**config.mk**
```make
export PLATFORM = asap7
export DESIGN_NAME = ftdi_tx_packetizer
export DESIGN_NICKNAME = d
export VERILOG_FILES = /design/src/rtl/ftdi_tx_packetizer.sv
export SDC_FILE = /design/constraint.sdc
export NUM_CORES = 1
export LEC_CHECK = 0
export BUFFER_PORTS_ARGS = -buffer_cell BUFx2_ASAP7_75t_R
export CAP_MARGIN = 20
export CORE_MARGIN = 1.2
export CORE_UTILIZATION = 54
export CORNER = BC
export CTS_BUF_LIST = BUFx4_ASAP7_75t_R BUFx8_ASAP7_75t_R
export CTS_CLUSTER_DIAMETER = 40
export DETAILED_ROUTE_END_ITERATION = 16
export HOLD_SLACK_MARGIN = 8.0
export PLACE_DENSITY = 0.88
export SLEW_MARGIN = 30
export SYNTH_ARGS = -nofsm -noshare
export SYNTH_HDL_FRONTEND = slang
export SYNTH_SLANG_ARGS = --single-unit
```
**constraint.sdc**
```tcl
# times in ps, capacitances in fF
create_clock -name iClk -period 188 [get_ports iClk]
set_input_delay 9.4 -clock iClk [delete_from_list [all_inputs] [get_ports iClk]]
set_output_delay 9.4 -clock iClk [all_outputs]
set_load 2 [all_outputs]
```
**src/rtl/ftdi_tx_packetizer.sv**
```systemverilog
// Frames one multi-byte sample per handshake into sync, sequence, MSB-first payload
// and XOR checksum bytes, and writes them to the FTDI transmit FIFO whenever it is not full.
module ftdi_tx_packetizer #(
  parameter int         pDataWidth   = 8,
  parameter int         pSampleBytes = 3,
  parameter logic [7:0] pSync        = 8'hA5
) (
  input  logic                        iClk,
  input  logic                        iRst,
  input  logic [8*pSampleBytes-1:0]   iSample,
  input  logic                        iSampleValid,
  output logic                        oSampleReady,
  input  logic                        iTxFull,
  output logic [pDataWidth-1:0]       oTxData,
  output logic                        oTxEn,
  output logic                        oBusy,
  output logic [7:0]                  oSeq
);

  localparam int SampleWidth = 8 * pSampleBytes;

  typedef enum logic [2:0] {
    sIdle,
    sHdr,
    sSeq,
    sData,
    sChk
  } stateT;

  stateT                  state;
  logic [SampleWidth-1:0] sampleReg;
  logic [7:0]             seqReg;
  logic [7:0]             chkReg;
  logic [2:0]             byteIdx;
  logic [7:0]             curByte;

  // Payload byte selected by the down-counting index; index pSampleBytes-1 is the MSB.
  assign curByte      = 8'(sampleReg >> {byteIdx, 3'b000});
  assign oSampleReady = (state == sIdle);

  always_ff @(posedge iClk or posedge iRst) begin
    if (iRst) begin
      state     <= sIdle;
      sampleReg <= '0;
      seqReg    <= '0;
      chkReg    <= '0;
      byteIdx   <= '0;
      oTxData   <= '0;
      oTxEn     <= 1'b0;
      oBusy     <= 1'b0;
      oSeq      <= '0;
    end else begin
      oTxEn <= 1'b0;
      case (state)
        sIdle: begin
          if (iSampleValid) begin
            sampleReg <= iSample;
            seqReg    <= oSeq;
            chkReg    <= oSeq;
            byteIdx   <= 3'(pSampleBytes - 1);
            oBusy     <= 1'b1;
            state     <= sHdr;
          end
        end
        sHdr: begin
          if (!iTxFull) begin
            oTxEn   <= 1'b1;
            oTxData <= pSync;
            state   <= sSeq;
          end
        end
        sSeq: begin
          if (!iTxFull) begin
            oTxEn   <= 1'b1;
            oTxData <= seqReg;
            state   <= sData;
          end
        end
        sData: begin
          if (!iTxFull) begin
            oTxEn   <= 1'b1;
            oTxData <= curByte;
            chkReg  <= chkReg ^ curByte;
            if (byteIdx == 3'd0) begin
              state <= sChk;
            end else begin
              byteIdx <= byteIdx - 3'd1;
            end
          end
        end
        sChk: begin
          if (!iTxFull) begin
            oTxEn   <= 1'b1;
            oTxData <= chkReg;
            oSeq    <= oSeq + 8'd1;
            oBusy   <= 1'b0;
            state   <= sIdle;
          end
        end
        default: begin
          oBusy <= 1'b0;
          state <= sIdle;
        end
      endcase
    end
  end

endmodule

```
## Word level (Yosys, flattened, before mapping)

Index checks and enable logic that the tools add are counted.

| operators by class | value |
|---|---|
| $add $sub $neg | 2 |
| equality and inequality tests | 11 |
| shifts and indexed selects | 1 |
| multiplexer cells | 24 |
| bitwise operators | 3 |
| reduce and logical (&&, ||, !) cells | 13 |

Operator list:

| operator | count |
|---|---|
| $mux W8 | 6 |
| $pmux W8 S4 | 1 |
| $mux W3 | 9 |
| $shr A24 B6 Y8 | 1 |
| $pmux W8 S2 | 1 |
| $pmux W3 S5 | 1 |
| $ne A2 B2 Y1 const B | 7 |
| $add A8 B1 Y8 const B | 1 |
| $xor A8 B8 Y8 | 1 |
| $eq A3 B2 Y1 const B | 2 |
| $logic_not A3 Y1 | 2 |
| $pmux W3 S2 | 1 |
| $reduce_and A3 Y1 | 2 |
| $reduce_and A6 Y1 | 1 |
| $reduce_and A5 Y1 | 1 |
| $mux W1 | 4 |
| $reduce_and A2 Y1 | 2 |
| $reduce_and A4 Y1 | 1 |
| $reduce_bool A4 Y1 | 1 |
| $reduce_or A4 Y1 | 1 |
| $eq A3 B1 Y1 const B | 1 |
| $eq A3 B3 Y1 const B | 1 |
| $pmux W1 S3 | 1 |
| $reduce_or A3 Y1 | 1 |
| 3 further kinds | 4 |

| storage, ports and cells | value |
|---|---|
| flip-flop bits (word level) | 64 |
| input bits | 28 |
| output and inout port bits | 19 |
| logic and storage cells | 63 |

## Depth between registers and ports, before layout

Gate-level depths: netlist of the first run.

| depth | value |
|---|---|
| depth in word-level cells | 4 |
| gate-level depth with buffers | 7 |
| gate-level depth less buffers | 5 |

## Worst setup path after synthesis of the first run

Ideal clock, no wire load.

| timing | value |
|---|---|
| path kind | register -> register |
| from | reg state[0] |
| to | reg oSeq[7] |
| library setup time | 15.4 ps |
| arrival time | 182.9 ps |
| required time | 172.6 ps |
| setup slack | -10.3 ps |
| stages on the path, launching flop included | 7 |
| path buffers | 1 |
| clock period less this slack | 198.3 ps |
| cell sequence | DFFASRHQNx1 BUFx6f NAND2x2 OR4x2 OR5x1 OR3x1 XNOR2x1 |

| between the ends | value |
|---|---|
| word-level cells in the longest chain between the ends | 2 |

RTL lines:

| item | RTL line | RTL |
|---|---|---|
| start: declaration | 30 | `stateT state;` |
| start signal: assignment | 43 | `state <= sIdle;` |
| start signal: assignment | 62 | `state <= sHdr;` |
| start signal: assignment | 69 | `state <= sSeq;` |
| $eq A3 B3 Y1 | 54 | `case (state)` |
| $reduce_and A2 Y1 (no source line) | n/a |  |
| end signal: assignment | 95 | `oSeq <= oSeq + 8'd1;` |
| end: declaration | 17 | `output logic [7:0] oSeq` |

Every way passes these cells.
A chain may end at the register's enable or synchronous reset.

## Worst setup path after layout of the first run

| timing | value |
|---|---|
| from | reg state[0] |
| to | reg chkReg[4] |

| between the ends | value |
|---|---|
| word-level cells in the longest chain between the ends | 3 |
| elaborated cells between the ends (all ways) | 7 |
| classes of those cells | 3 x eq/ne; 1 x mux; 3 x reduce/logical |

RTL lines:

| item | RTL line | RTL |
|---|---|---|
| $eq A3 B2 Y1 / $logic_not A3 Y1 (equally long branches) | 54 |  |
| $ne A2 B2 Y1 (no source line) / $reduce_bool A2 Y1 (equally long branches) | n/a |  |
| $reduce_and A3 Y1 (no source line) | n/a |  |
| end signal: assignment | 59 | `chkReg <= oSeq;` |
| end signal: assignment | 83 | `chkReg <= chkReg ^ curByte;` |
| end: declaration | 33 | `logic [7:0] chkReg;` |

Several ways; a longest one is shown, not always the timed one.

==> results of run 1 <==
-- cells in the final DEF, fill, tap and decap left out, types with 4 or more instances in the layout --
cell type and instances:
BUFx4 9, AO21x1 19, OA21x2 45, AO22x1 5, XNOR2x2 4, OAI21x1 8
NAND2x1 35, NOR2x1 4, OA211x2 9, OR2x2 17, BUFx2 124, BUFx6f 5
AO32x1 13, BUFx3 27, INVx1 52, DFFASRHQNx1 64, TIEHIx1 64, AO221x1 8
OR3x1 8, OAI22x1 5, AND2x2 5
-- flip-flops by register name, summed over array words and instances, names as in the netlist --
register	flops
seqReg	8
oSeq	8
byteIdx	3
oTxEn	1
state	3
sampleReg	24
oTxData	8
oBusy	1
chkReg	8
-- timing repair --
item,in CTS,in global routing
gates resized for setup,1,3
pin swaps,10,10
setup buffers,4,3
endpoints found under the hold margin,67,0
setup endpoints to repair,36,43
hold buffers,78,0
gates cloned,0,0
-- path summary, 6_finish.rpt --
| path | to | cells past startpoint | slack, ps |
|---|---|---|---|
| max in group asynchronous | chkReg[2]$_DFFE_PP0P_ | 6 | 147 |
| setup / recovery | chkReg[4]$_DFFE_PP0P_ | 6 | -4 |
| hold / removal | oSeq[0]$_DFFE_PP0P_ | 5 | 9 |
| setup reg to reg | chkReg[4]$_DFFE_PP0P_ | 6 | -4 |
| min in group asynchronous | sampleReg[4]$_DFFE_PP0P_ | 6 | 14 |
| hold reg to reg | oTxData[1]$_DFFE_PP0P_ | 2 | 49 |
-- kinds of logic after synthesis --
logic type,Yosys count,share of synthesized area (%)
compound gates,113,25.8
simple gates,80,14.7
buf+inv,73,7.88
flops,64,49.9
xor+xnor,5,1.68
other cells,1,0.0899
-- report_power, final --
group | internal, mW | switching [mW]
registers | 0.862 | 0.148
logic | 0.899 | 0.765
clock network | 0.158 | 0.211
-- worst register-to-register path, delay by kind of cell (launching register included) --
kind	cells	stage delay, ps
flip-flops	1	55
buffers and inverters	1	20
AO/OA/AOI/OAI	4	84
AND/OR/NAND/NOR	1	29
-- layout make-up --
type | count | area [sq um] | share of cell area, %
sequential | 64 | 24.3 | 36.7
multi-input combinational | 198 | 20.6 | 31.2
timing repair buffer | 158 | 12.5 | 18.8
tie | 64 | 2.80 | 4.23
inverter | 54 | 2.39 | 3.61
tap | 68 | 1.98 | 3.00
clock buffer | 10 | 1.09 | 1.65
clock inverter | 6 | 0.525 | 0.793
-- through the flow --
step	hold WS (ps)	utilization, %	cells	worst slack [ps]
floorplan	14.3	-	399	-8.78
global placement	22.5	67.0	522	-2.48
detailed placement	22.6	67.0	522	-6.15
CTS	8.42	75.9	620	-4.60
global route	8.43	76.3	622	-6.37
finish	8.75	76.3	622	-3.58
-- per-layer routing --
metal | track usage, % | vias up | part of all wire [%]
M7 | 0 | - | 0
M6 | 0 | 0 | 0
M5 | 3.09 | 0 | 2.8
M4 | 2.45 | 28 | 12
M3 | 21.2 | 272 | 54
M2 | 19.3 | 2072 | 31
M1 | - | 1494 | -
==> impl_metrics.xml, run 1 <==
<?xml version="1.0" encoding="UTF-8"?>
<metrics>
  <group name="synth">
    <metric name="ys.flop_type" unit="">DFFASRHQNx1</metric>
    <metric name="synth_top_cell_area_share" unit="%">49.9</metric>
    <metric name="synth_largest_area_cell" unit="">DFFASRHQNx1</metric>
    <metric name="yosys.cell_types.count" unit="">29</metric>
    <metric name="yosys_warnings" unit="">1</metric>
    <metric name="synth-seq-area-share" unit="%">49.9</metric>
    <metric name="postSynth.asyncResetShare" unit="%">100</metric>
    <metric name="post_synth.cell_area_avg" unit="sq um">0.145</metric>
    <metric name="yosys-top-cells-area" unit="">DFFASRHQNx1 (50%), OA21x2 (9.4%), NAND2x1 (6.3%), INVx1 (4.9%), AO21x1 (3.4%)</metric>
    <metric name="synthCells" unit="">336</metric>
    <metric name="yosysMostFrequentCell" unit="">DFFASRHQNx1</metric>
    <metric name="post_synth_top_cells" unit="">DFFASRHQNx1 (64), INVx1 (54), OA21x2 (45)</metric>
    <metric name="post_synth_instance_area" unit="sq um">48.7</metric>
    <metric name="postSynthRegisterBits" unit="">64</metric>
  </group>
  <group name="worst_hold_path">
    <metric name="hold_path_class" unit="">input pin to flip-flop</metric>
    <metric name="hp-start" unit="">iTxFull</metric>
  </group>
  <group name="setup_path">
    <metric name="setup.worst_path.start" unit="">state[0]$_DFFE_PP0P_</metric>
    <metric name="required" unit="ps">231</metric>
    <metric name="crit_arrival" unit="ps">234</metric>
    <metric name="startpoint_class" unit="">flip-flop</metric>
    <metric name="slowest_stage" unit="">DFFASRHQNx1</metric>
    <metric name="r2r_start" unit="">state[0]$_DFFE_PP0P_</metric>
    <metric name="critical_path.max_fanout" unit="">7</metric>
    <metric name="critical_path.cell_chain" unit="">BUFx6f -&gt; AND4x2 -&gt; AO31x2 -&gt; OA21x2 -&gt; OAI21x1 -&gt; AO22x1</metric>
    <metric name="class_of_the_most_critical_setup_path" unit="">flip-flop to flip-flop</metric>
    <metric name="critPathTopFamily" unit="">compound AO/OA/AOI/OAI gates</metric>
    <metric name="timing.critical_path.to_type" unit="">flip-flop</metric>
    <metric name="timing.critical_path.buf_inv" unit="">1</metric>
    <metric name="critical_path.max_stage_delay" unit="ps">55</metric>
  </group>
  <group name="sta">
    <metric name="final_setup_tns" unit="ps">-13.1</metric>
    <metric name="clock_tree_skew_after_final_layout" unit="ps">3.87</metric>
    <metric name="fmax" unit="MHz">5220</metric>
    <metric name="hold_viol_final" unit="">0</metric>
    <metric name="setup_repair_after_global_routing_missed_its_margin" unit="">yes</metric>
    <metric name="part_of_the_cycle_the_worst_path_needs" unit="%">102</metric>
    <metric name="finalMaxSlewViolations" unit="">0</metric>
    <metric name="worst_slew_margin_rel" unit="%">80.9</metric>
    <metric name="timing.final.setup_violations" unit="">19</metric>
    <metric name="finalCriticalPeriod" unit="ps">192</metric>
    <metric name="final_critical_path_setup_slack" unit="ps">-3.58</metric>
    <metric name="tightest_slew" unit="ps">61.1</metric>
  </group>
  <group name="grt">
    <metric name="largest_net_degree_at_the_start_of_global_routing" unit="">31</metric>
    <metric name="via_count_of_the_first_global_routing_pass" unit="">3662</metric>
    <metric name="grt_pass1_wl" unit="microns">1710</metric>
    <metric name="gr-usage-all-layers" unit="%">9.48</metric>
    <metric name="grt_overflow" unit="">0</metric>
  </group>
  <group name="final_layout">
    <metric name="final_layout_size_suffix_gt1_share" unit="%">47.5</metric>
    <metric name="area_growth_from_synthesis_to_layout" unit="%">36.0</metric>
    <metric name="final_layout_fill_cell_count" unit="">432</metric>
    <metric name="finish.instance_area" unit="sq um">66.1</metric>
    <metric name="antenna_cells_inserted" unit="">0</metric>
    <metric name="finish.net_count" unit="">577</metric>
  </group>
  <group name="clock_tree">
    <metric name="cts_sinks" unit="">64</metric>
    <metric name="worst_skew_pair.late_latency" unit="ps">48</metric>
    <metric name="tritoncts.num_buffers" unit="">9</metric>
    <metric name="clkTransAtPathRegs" unit="ps">17</metric>
    <metric name="h-tree-depth" unit="">3</metric>
    <metric name="root_cell_of_the_clock_tree" unit="">BUFx4</metric>
    <metric name="clock_path_buffers" unit="">2</metric>
    <metric name="clock_tree_from_tritoncts" unit="">done</metric>
  </group>
  <group name="routing">
    <metric name="wl_m2" unit="microns">325</metric>
    <metric name="drt_drc_violations_left" unit="">0</metric>
    <metric name="m4_routed_wl" unit="microns">127</metric>
    <metric name="drt-total-wl" unit="microns">1050</metric>
    <metric name="num_vias" unit="">3866</metric>
    <metric name="routed_wire_length_per_instance" unit="microns">1.68</metric>
    <metric name="drt_pre_antenna_iters" unit="">4</metric>
    <metric name="post_drt_via_cell_ratio" unit="">6.22</metric>
    <metric name="route.antenna.remaining_nets" unit="">0</metric>
    <metric name="m3WireLength" unit="microns">566</metric>
    <metric name="initialDrtViolationCount" unit="">74</metric>
  </group>
  <group name="power_and_ir_drop">
    <metric name="power.density" unit="nW/um^2">46000</metric>
    <metric name="power_leakage" unit="nW">32.7</metric>
    <metric name="total_power" unit="mW">3.04</metric>
    <metric name="ir_drop" unit="uV">14600</metric>
  </group>
  <group name="job">
    <metric name="maxCapViolations" unit="">0</metric>
  </group>
  <group name="die">
    <metric name="die_area" unit="sq um">141</metric>
    <metric name="vertical_die_dimension" unit="microns">11.9</metric>
    <metric name="row_count" unit="">34</metric>
    <metric name="core_region_area" unit="sq um">86.8</metric>
    <metric name="die-width" unit="microns">11.9</metric>
    <metric name="floorplan.initialDensity" unit="%">56.1</metric>
    <metric name="io_pins" unit="">47</metric>
  </group>
  <group name="status">
    <metric name="status" unit="">complete, but fails checks</metric>
    <metric name="violations" unit="">setup timing</metric>
  </group>
  <group name="placed_design">
    <metric name="buffer_ports.inserted" unit="">46</metric>
    <metric name="place.gp.congestion" unit="">0.592</metric>
    <metric name="dp_hpwl" unit="microns">720</metric>
    <metric name="placement.cell_area" unit="sq um">58.2</metric>
  </group>
</metrics>
(Power assumes the default switching activity.)
==> inputs of run 2 (changes only) <==
--- a/config.mk
+++ b/config.mk
@@ -5,16 +5,17 @@
 export SDC_FILE = /design/constraint.sdc
 export NUM_CORES = 1
 export LEC_CHECK = 0
+export ABC_AREA = 1
 export BUFFER_PORTS_ARGS = -buffer_cell BUFx2_ASAP7_75t_R
 export CAP_MARGIN = 20
 export CORE_MARGIN = 1.2
-export CORE_UTILIZATION = 54
+export CORE_UTILIZATION = 55
 export CORNER = BC
 export CTS_BUF_LIST = BUFx4_ASAP7_75t_R BUFx8_ASAP7_75t_R
 export CTS_CLUSTER_DIAMETER = 40
 export DETAILED_ROUTE_END_ITERATION = 16
 export HOLD_SLACK_MARGIN = 8.0
-export PLACE_DENSITY = 0.88
+export PLACE_DENSITY = 0.89
 export SLEW_MARGIN = 30
 export SYNTH_ARGS = -nofsm -noshare
 export SYNTH_HDL_FRONTEND = slang
==> impl_metrics.xml, run 2 <==
<?xml version="1.0" encoding="UTF-8"?>
<metrics>
  <group name="sta">
    <metric name="final_setup_tns" unit="ps">-18.7</metric>
    <metric name="timing.final.setup_violations" unit="">9</metric>
    <metric name="worst_slew_margin_rel" unit="%">73.3</metric>
    <metric name="final_critical_path_setup_slack" unit="ps">-3.04</metric>
    <metric name="finalCriticalPeriod" unit="ps">191</metric>
    <metric name="part_of_the_cycle_the_worst_path_needs" unit="%">102</metric>
    <metric name="fmax" unit="MHz">5230</metric>
    <metric name="finalMaxSlewViolations" unit="">0</metric>
    <metric name="clock_tree_skew_after_final_layout" unit="ps">3.02</metric>
    <metric name="tightest_slew" unit="ps">85.3</metric>
    <metric name="setup_repair_after_global_routing_missed_its_margin" unit="">yes</metric>
    <metric name="hold_viol_final" unit="">0</metric>
  </group>
  <group name="clock_tree">
    <metric name="clock_path_buffers" unit="">2</metric>
    <metric name="cts_sinks" unit="">64</metric>
    <metric name="clock_tree_from_tritoncts" unit="">done</metric>
    <metric name="root_cell_of_the_clock_tree" unit="">BUFx4</metric>
    <metric name="clkTransAtPathRegs" unit="ps">17</metric>
    <metric name="tritoncts.num_buffers" unit="">9</metric>
    <metric name="h-tree-depth" unit="">3</metric>
    <metric name="worst_skew_pair.late_latency" unit="ps">47</metric>
  </group>
  <group name="synth">
    <metric name="yosys.cell_types.count" unit="">24</metric>
    <metric name="post_synth_top_cells" unit="">DFFASRHQNx1 (64), NOR2x1 (64), INVx1 (62)</metric>
    <metric name="postSynthRegisterBits" unit="">64</metric>
    <metric name="synth_top_cell_area_share" unit="%">43.4</metric>
    <metric name="synthCells" unit="">418</metric>
    <metric name="post_synth.cell_area_avg" unit="sq um">0.134</metric>
    <metric name="ys.flop_type" unit="">DFFASRHQNx1</metric>
    <metric name="synth_largest_area_cell" unit="">DFFASRHQNx1</metric>
    <metric name="yosys_warnings" unit="">1</metric>
    <metric name="postSynth.asyncResetShare" unit="%">100</metric>
    <metric name="post_synth_instance_area" unit="sq um">55.9</metric>
    <metric name="synth-seq-area-share" unit="%">43.4</metric>
    <metric name="yosys-top-cells-area" unit="">DFFASRHQNx1 (43%), NOR2x1 (10%), NAND2x1 (9.1%), OAI21x1 (7.5%), AO21x1 (5.9%)</metric>
  </group>
  <group name="grt">
    <metric name="via_count_of_the_first_global_routing_pass" unit="">4284</metric>
    <metric name="grt_overflow" unit="">0</metric>
    <metric name="grt_pass1_wl" unit="microns">1950</metric>
    <metric name="gr-usage-all-layers" unit="%">9.83</metric>
    <metric name="largest_net_degree_at_the_start_of_global_routing" unit="">27</metric>
  </group>
  <group name="setup_path">
    <metric name="critical_path.max_fanout" unit="">4</metric>
    <metric name="required" unit="ps">221</metric>
    <metric name="timing.critical_path.buf_inv" unit="">2</metric>
    <metric name="crit_arrival" unit="ps">224</metric>
    <metric name="critical_path.cell_chain" unit="">NAND2x2 -&gt; BUFx3 -&gt; XOR2x2 -&gt; NAND2x2 -&gt; BUFx3 -&gt; NOR2x1 -&gt; AOI22x1</metric>
    <metric name="timing.critical_path.to_type" unit="">flip-flop</metric>
    <metric name="startpoint_class" unit="">flip-flop</metric>
    <metric name="class_of_the_most_critical_setup_path" unit="">flip-flop to flip-flop</metric>
    <metric name="critPathTopFamily" unit="">flip-flops</metric>
    <metric name="slowest_stage" unit="">DFFASRHQNx1</metric>
    <metric name="critical_path.max_stage_delay" unit="ps">57</metric>
  </group>
  <group name="die">
    <metric name="vertical_die_dimension" unit="microns">12.5</metric>
    <metric name="row_count" unit="">36</metric>
    <metric name="die-width" unit="microns">12.5</metric>
    <metric name="core_region_area" unit="sq um">97.1</metric>
    <metric name="die_area" unit="sq um">156</metric>
    <metric name="io_pins" unit="">47</metric>
    <metric name="floorplan.initialDensity" unit="%">57.6</metric>
  </group>
  <group name="routing">
    <metric name="post_drt_via_cell_ratio" unit="">6.06</metric>
    <metric name="m4_routed_wl" unit="microns">147</metric>
    <metric name="m3WireLength" unit="microns">675</metric>
    <metric name="route.antenna.remaining_nets" unit="">0</metric>
    <metric name="wl_m2" unit="microns">390</metric>
    <metric name="initialDrtViolationCount" unit="">91</metric>
    <metric name="routed_wire_length_per_instance" unit="microns">1.72</metric>
    <metric name="drt-total-wl" unit="microns">1250</metric>
    <metric name="drt_pre_antenna_iters" unit="">4</metric>
    <metric name="highest_signal_layer_in_the_routed_design" unit="">M6</metric>
    <metric name="num_vias" unit="">4393</metric>
    <metric name="drt_drc_violations_left" unit="">0</metric>
  </group>
  <group name="placed_design">
    <metric name="placement.cell_area" unit="sq um">65.7</metric>
    <metric name="buffer_ports.inserted" unit="">46</metric>
    <metric name="placed_cells" unit="">612</metric>
    <metric name="place.gp.congestion" unit="">0.553</metric>
    <metric name="dp_hpwl" unit="microns">838</metric>
  </group>
  <group name="final_layout">
    <metric name="finish.cell_count_without_fillers" unit="">725</metric>
    <metric name="most-common-layout-cells" unit="">BUFx2 (124), DFFASRHQNx1 (64), TIEHIx1 (64)</metric>
    <metric name="largest_register_ff_count" unit="">24</metric>
    <metric name="top_register" unit="">sampleReg</metric>
    <metric name="layout.cells.most_common" unit="">BUFx2</metric>
    <metric name="final_layout_size_suffix_gt1_share" unit="%">33.4</metric>
    <metric name="area_growth_from_synthesis_to_layout" unit="%">35.1</metric>
    <metric name="finish.net_count" unit="">676</metric>
    <metric name="finish.instance_area" unit="sq um">75.6</metric>
    <metric name="antenna_cells_inserted" unit="">0</metric>
    <metric name="final_core_utilization" unit="%">77.9</metric>
  </group>
  <group name="status">
    <metric name="status" unit="">complete, but fails checks</metric>
    <metric name="violations" unit="">setup timing</metric>
  </group>
  <group name="power_and_ir_drop">
    <metric name="total_power" unit="mW">3.44</metric>
    <metric name="power.density" unit="nW/um^2">45500</metric>
    <metric name="ir_drop" unit="uV">14300</metric>
    <metric name="power_leakage" unit="nW">40.1</metric>
  </group>
  <group name="worst_hold_path">
    <metric name="hold_path_class" unit="">input pin to flip-flop</metric>
  </group>
  <group name="job">
    <metric name="maxCapViolations" unit="">0</metric>
  </group>
</metrics>
## run 2: changes by cell type in the layout (fill, tap and decap cells not counted), sizes merged, moves of 9 or more
cell,previous run,this run
AO32,13,0
AOI21,0,27
AO21,19,38
AND3,3,14
NOR2,5,65
OA211,9,0
OAI21,8,36
INV,60,72
BUF,168,183
OR2,17,0
OA21,45,0
NAND2,36,62
## run 2: per-layer routing
layer | track usage [%] | vias to the layer above
M7 | 0 | -
M6 | 0 | 0
M2 | 20.8 | 2315
M5 | 2.96 | 2
M1 | - | 1717
M3 | 21.6 | 328
M4 | 2.29 | 31
## run 2: logic make-up (layout without fill, tap and decap cells)
kind of cell	count (synthesis)	in the layout	synth area share, %
AOI/OAI and AO/OA	113	113	22.2
xor gates and xnor gates	7	7	2.01
buffers and inverters	83	255	7.79
DFF	64	64	43.4
other	1	64	0.0782
and+or+nand+nor	150	150	24.6
## run 2: layout make-up
cell class | instances | area, sq um
flip-flops and latches | 64 | 24.3
well taps | 72 | 2.10
fillers | 415 | 21.5
clock buffers | 11 | 1.27
repair buffers | 172 | 14.0
inverters | 67 | 3.15
tie cells | 64 | 2.80
clock inverters | 5 | 0.365
multi-input cells | 270 | 27.7
## run 2: what timing repair did
action / 4_1_cts / 5_1_grt
hold buffers: 78 / 0
setup buffers: 8 / 9
pin swaps: 3 / 10
endpoints found under the setup margin: 22 / 41
endpoints found under the hold margin: 54 / 0
resized for setup: 7 / 18
gates cloned: 0 / 2
## run 2: final timing paths
path	slack, ps	start	cells after the start	end
max in group asynchronous	133	iRst	6	sampleReg[10]$_DFFE_PP0P_
min in group asynchronous	17	iRst	6	oSeq[3]$_DFFE_PP0P_
min reg2reg	38	oTxData[1]$_DFFE_PP0P_	1	oTxData[1]$_DFFE_PP0P_
max reg2reg	-3	state[0]$_DFFE_PP0P_	7	oTxData[6]$_DFFE_PP0P_
max	-3	state[0]$_DFFE_PP0P_	7	oTxData[6]$_DFFE_PP0P_
min	10	iSample[16]	5	sampleReg[16]$_DFFE_PP0P_
## run 2: tightest hold or removal path: cells and delay by family
kind            cells  cell delay, ps
compound gates      1              14
buf+inv             4              47
## run 2: per-stage QoR
| stage | hold slack (ps) | worst slack, ps |
|---|---|---|
| CTS | 8.43 | -0.452 |
| finish | 9.55 | -3.04 |
| detailed placement | 24.3 | -4.82 |
| global route | 8.77 | -9.36 |
| global placement | 24.1 | 0.323 |
| floorplan | 12.3 | -2.12 |
## run 2: power by group
part | internal, mW | switching [mW] | total (mW)
clock network | 0.174 | 0.198 | 0.373
logic | 0.878 | 1.17 | 2.05
registers | 0.818 | 0.201 | 1.02
total | 1.87 | 1.57 | 3.44
==> inputs of run 3 (changes only) <==
--- a/config.mk
+++ b/config.mk
@@ -15,7 +15,9 @@
 export CTS_CLUSTER_DIAMETER = 40
 export DETAILED_ROUTE_END_ITERATION = 16
 export HOLD_SLACK_MARGIN = 8.0
-export PLACE_DENSITY = 0.89
+export PLACE_DENSITY = 0.81
+export RECOVER_POWER = 25
+export REMOVE_ABC_BUFFERS = 1
 export SLEW_MARGIN = 30
 export SYNTH_ARGS = -nofsm -noshare
 export SYNTH_HDL_FRONTEND = slang
==> impl_metrics.xml, run 3 (synthesis gave the netlist of run 2 again) <==
<?xml version="1.0" encoding="UTF-8"?>
<metrics>
  <group name="status">
    <metric name="status" unit="">complete, but fails checks</metric>
    <metric name="violations" unit="">setup timing</metric>
  </group>
  <group name="routing">
    <metric name="num_vias" unit="">4595</metric>
    <metric name="drt_drc_violations_left" unit="">0</metric>
    <metric name="post_drt_via_cell_ratio" unit="">6.25</metric>
    <metric name="initialDrtViolationCount" unit="">113</metric>
    <metric name="drt-total-wl" unit="microns">1300</metric>
    <metric name="route.antenna.remaining_nets" unit="">0</metric>
    <metric name="routed_wire_length_per_instance" unit="microns">1.77</metric>
    <metric name="drt_pre_antenna_iters" unit="">4</metric>
  </group>
  <group name="setup_path">
    <metric name="timing.critical_path.to_type" unit="">flip-flop</metric>
    <metric name="crit_arrival" unit="ps">228</metric>
    <metric name="startpoint_class" unit="">flip-flop</metric>
    <metric name="critical_path.max_fanout" unit="">8</metric>
    <metric name="required" unit="ps">221</metric>
    <metric name="class_of_the_most_critical_setup_path" unit="">flip-flop to flip-flop</metric>
  </group>
  <group name="die">
    <metric name="die-width" unit="microns">12.5</metric>
    <metric name="die_area" unit="sq um">156</metric>
    <metric name="row_count" unit="">36</metric>
    <metric name="vertical_die_dimension" unit="microns">12.5</metric>
    <metric name="floorplan.initialDensity" unit="%">57.6</metric>
    <metric name="core_region_area" unit="sq um">97.1</metric>
    <metric name="io_pins" unit="">47</metric>
  </group>
  <group name="placed_design">
    <metric name="place.gp.congestion" unit="">0.568</metric>
    <metric name="dpl_worst_slack" unit="ps">-4.04</metric>
    <metric name="buffer_ports.inserted" unit="">46</metric>
    <metric name="dp_hpwl" unit="microns">863</metric>
    <metric name="placement.cell_area" unit="sq um">66.9</metric>
  </group>
  <group name="grt">
    <metric name="grt_pass1_wl" unit="microns">2000</metric>
    <metric name="grt_overflow" unit="">0</metric>
    <metric name="gr-usage-all-layers" unit="%">10.1</metric>
    <metric name="largest_net_degree_at_the_start_of_global_routing" unit="">39</metric>
    <metric name="via_count_of_the_first_global_routing_pass" unit="">4386</metric>
  </group>
  <group name="power_and_ir_drop">
    <metric name="power_leakage" unit="nW">40.9</metric>
    <metric name="ir_drop" unit="uV">18100</metric>
    <metric name="power.density" unit="nW/um^2">45800</metric>
    <metric name="total_power" unit="mW">3.51</metric>
  </group>
  <group name="sta">
    <metric name="final_setup_tns" unit="ps">-62.0</metric>
    <metric name="clock_tree_skew_after_final_layout" unit="ps">3.18</metric>
    <metric name="tightest_slew" unit="ps">138</metric>
    <metric name="hold_viol_final" unit="">0</metric>
    <metric name="finalMaxSlewViolations" unit="">0</metric>
    <metric name="worst_slew_margin_rel" unit="%">56.9</metric>
    <metric name="part_of_the_cycle_the_worst_path_needs" unit="%">104</metric>
    <metric name="timing.final.setup_violations" unit="">16</metric>
    <metric name="fmax" unit="MHz">5120</metric>
    <metric name="setup_repair_after_global_routing_missed_its_margin" unit="">yes</metric>
    <metric name="finalCriticalPeriod" unit="ps">195</metric>
    <metric name="final_critical_path_setup_slack" unit="ps">-7.39</metric>
  </group>
  <group name="final_layout">
    <metric name="final_core_utilization" unit="%">78.9</metric>
    <metric name="final_layout_size_suffix_gt1_share" unit="%">34.4</metric>
    <metric name="top_register" unit="">sampleReg</metric>
    <metric name="area_growth_from_synthesis_to_layout" unit="%">37.0</metric>
    <metric name="antenna_cells_inserted" unit="">0</metric>
    <metric name="most-common-layout-cells" unit="">BUFx2 (127), DFFASRHQNx1 (64), TIEHIx1 (64)</metric>
    <metric name="finish.instance_area" unit="sq um">76.6</metric>
    <metric name="finish.net_count" unit="">686</metric>
    <metric name="layout.cells.most_common" unit="">BUFx2</metric>
    <metric name="largest_register_ff_count" unit="">24</metric>
  </group>
  <group name="clock_tree">
    <metric name="cts_sinks" unit="">64</metric>
    <metric name="clkTransAtPathRegs" unit="ps">16</metric>
    <metric name="clock_path_buffers" unit="">2</metric>
    <metric name="tritoncts.num_buffers" unit="">9</metric>
    <metric name="h-tree-depth" unit="">3</metric>
    <metric name="worst_skew_pair.late_latency" unit="ps">47</metric>
    <metric name="root_cell_of_the_clock_tree" unit="">BUFx4</metric>
    <metric name="clock_tree_from_tritoncts" unit="">done</metric>
  </group>
  <group name="job">
    <metric name="maxCapViolations" unit="">0</metric>
  </group>
  <group name="worst_hold_path">
    <metric name="hold_path_class" unit="">input pin to flip-flop</metric>
  </group>
</metrics>
run 3: area by class of cell:
type	count	area, sq um
inverters	67	3.08
well taps	72	2.10
clock inverters	4	0.248
multi-input cells	270	27.9
tie cells	64	2.80
fillers	442	20.5
flip-flops and latches	64	24.3
repair buffers	182	15.1
clock buffers	12	1.22
run 3: timing repair:
action / CTS / global route
hold buffers: 78 / 0
pin swaps: 3 / 22
gates resized for setup: 3 / 21
cloned: 0 / 1
setup endpoints to repair: 36 / 24
endpoints found under the hold margin: 92 / 0
setup buffers: 5 / 12
run 3: layer usage:
layer  vias up  share of wire [%]  wire length [microns]  GRT usage [%]
M3         274                 55                    715           22.9
M7           -                  0                      0              0
M5           0                2.8                     37           2.93
M4          39                9.7                    126           2.37
M6           0                  0                      0              0
M2        2545                 32                    421           20.8
M1        1737                  -                      -              -
run 3: report_power, final:
group          total (mW)  internal (mW)  switching (mW)
combinational        2.16          0.938            1.22
clock               0.345          0.159           0.186
sequential           1.01          0.819           0.192
total                3.51           1.92            1.60
run 3: final timing paths:
check,startpoint,end,slack [ps],cells after the start
min,iSample[14],sampleReg[14]$_DFFE_PP0P_,10,5
min reg2reg,oTxData[3]$_DFFE_PP0P_,oTxData[3]$_DFFE_PP0P_,39,1
max in group asynchronous,iRst,sampleReg[3]$_DFFE_PP0P_,112,6
max,state[0]$_DFFE_PP0P_,chkReg[0]$_DFFE_PP0P_,-7,9
min in group asynchronous,iRst,oSeq[2]$_DFFE_PP0P_,16,6
max reg2reg,state[0]$_DFFE_PP0P_,chkReg[0]$_DFFE_PP0P_,-7,9
run 3: worst max-delay path, stage by stage, from the launching register on:
cell	delay, ps
DFFASRHQNx1	52
BUFx3	20
NOR2x2	11
BUFx6f	15
NAND3x2	12
BUFx6f	19
AOI21x1	14
NAND2x1	12
AOI21x1	10
NOR2x1	10
run 3: stage by stage:
step           cells  hold WS [ps]
2_1_floorplan    465          12.3
6_report         735          9.75
4_1_cts          722          9.72
5_1_grt          735          7.94
3_3_place_gp     623          19.6
3_5_place_dp     623          19.4
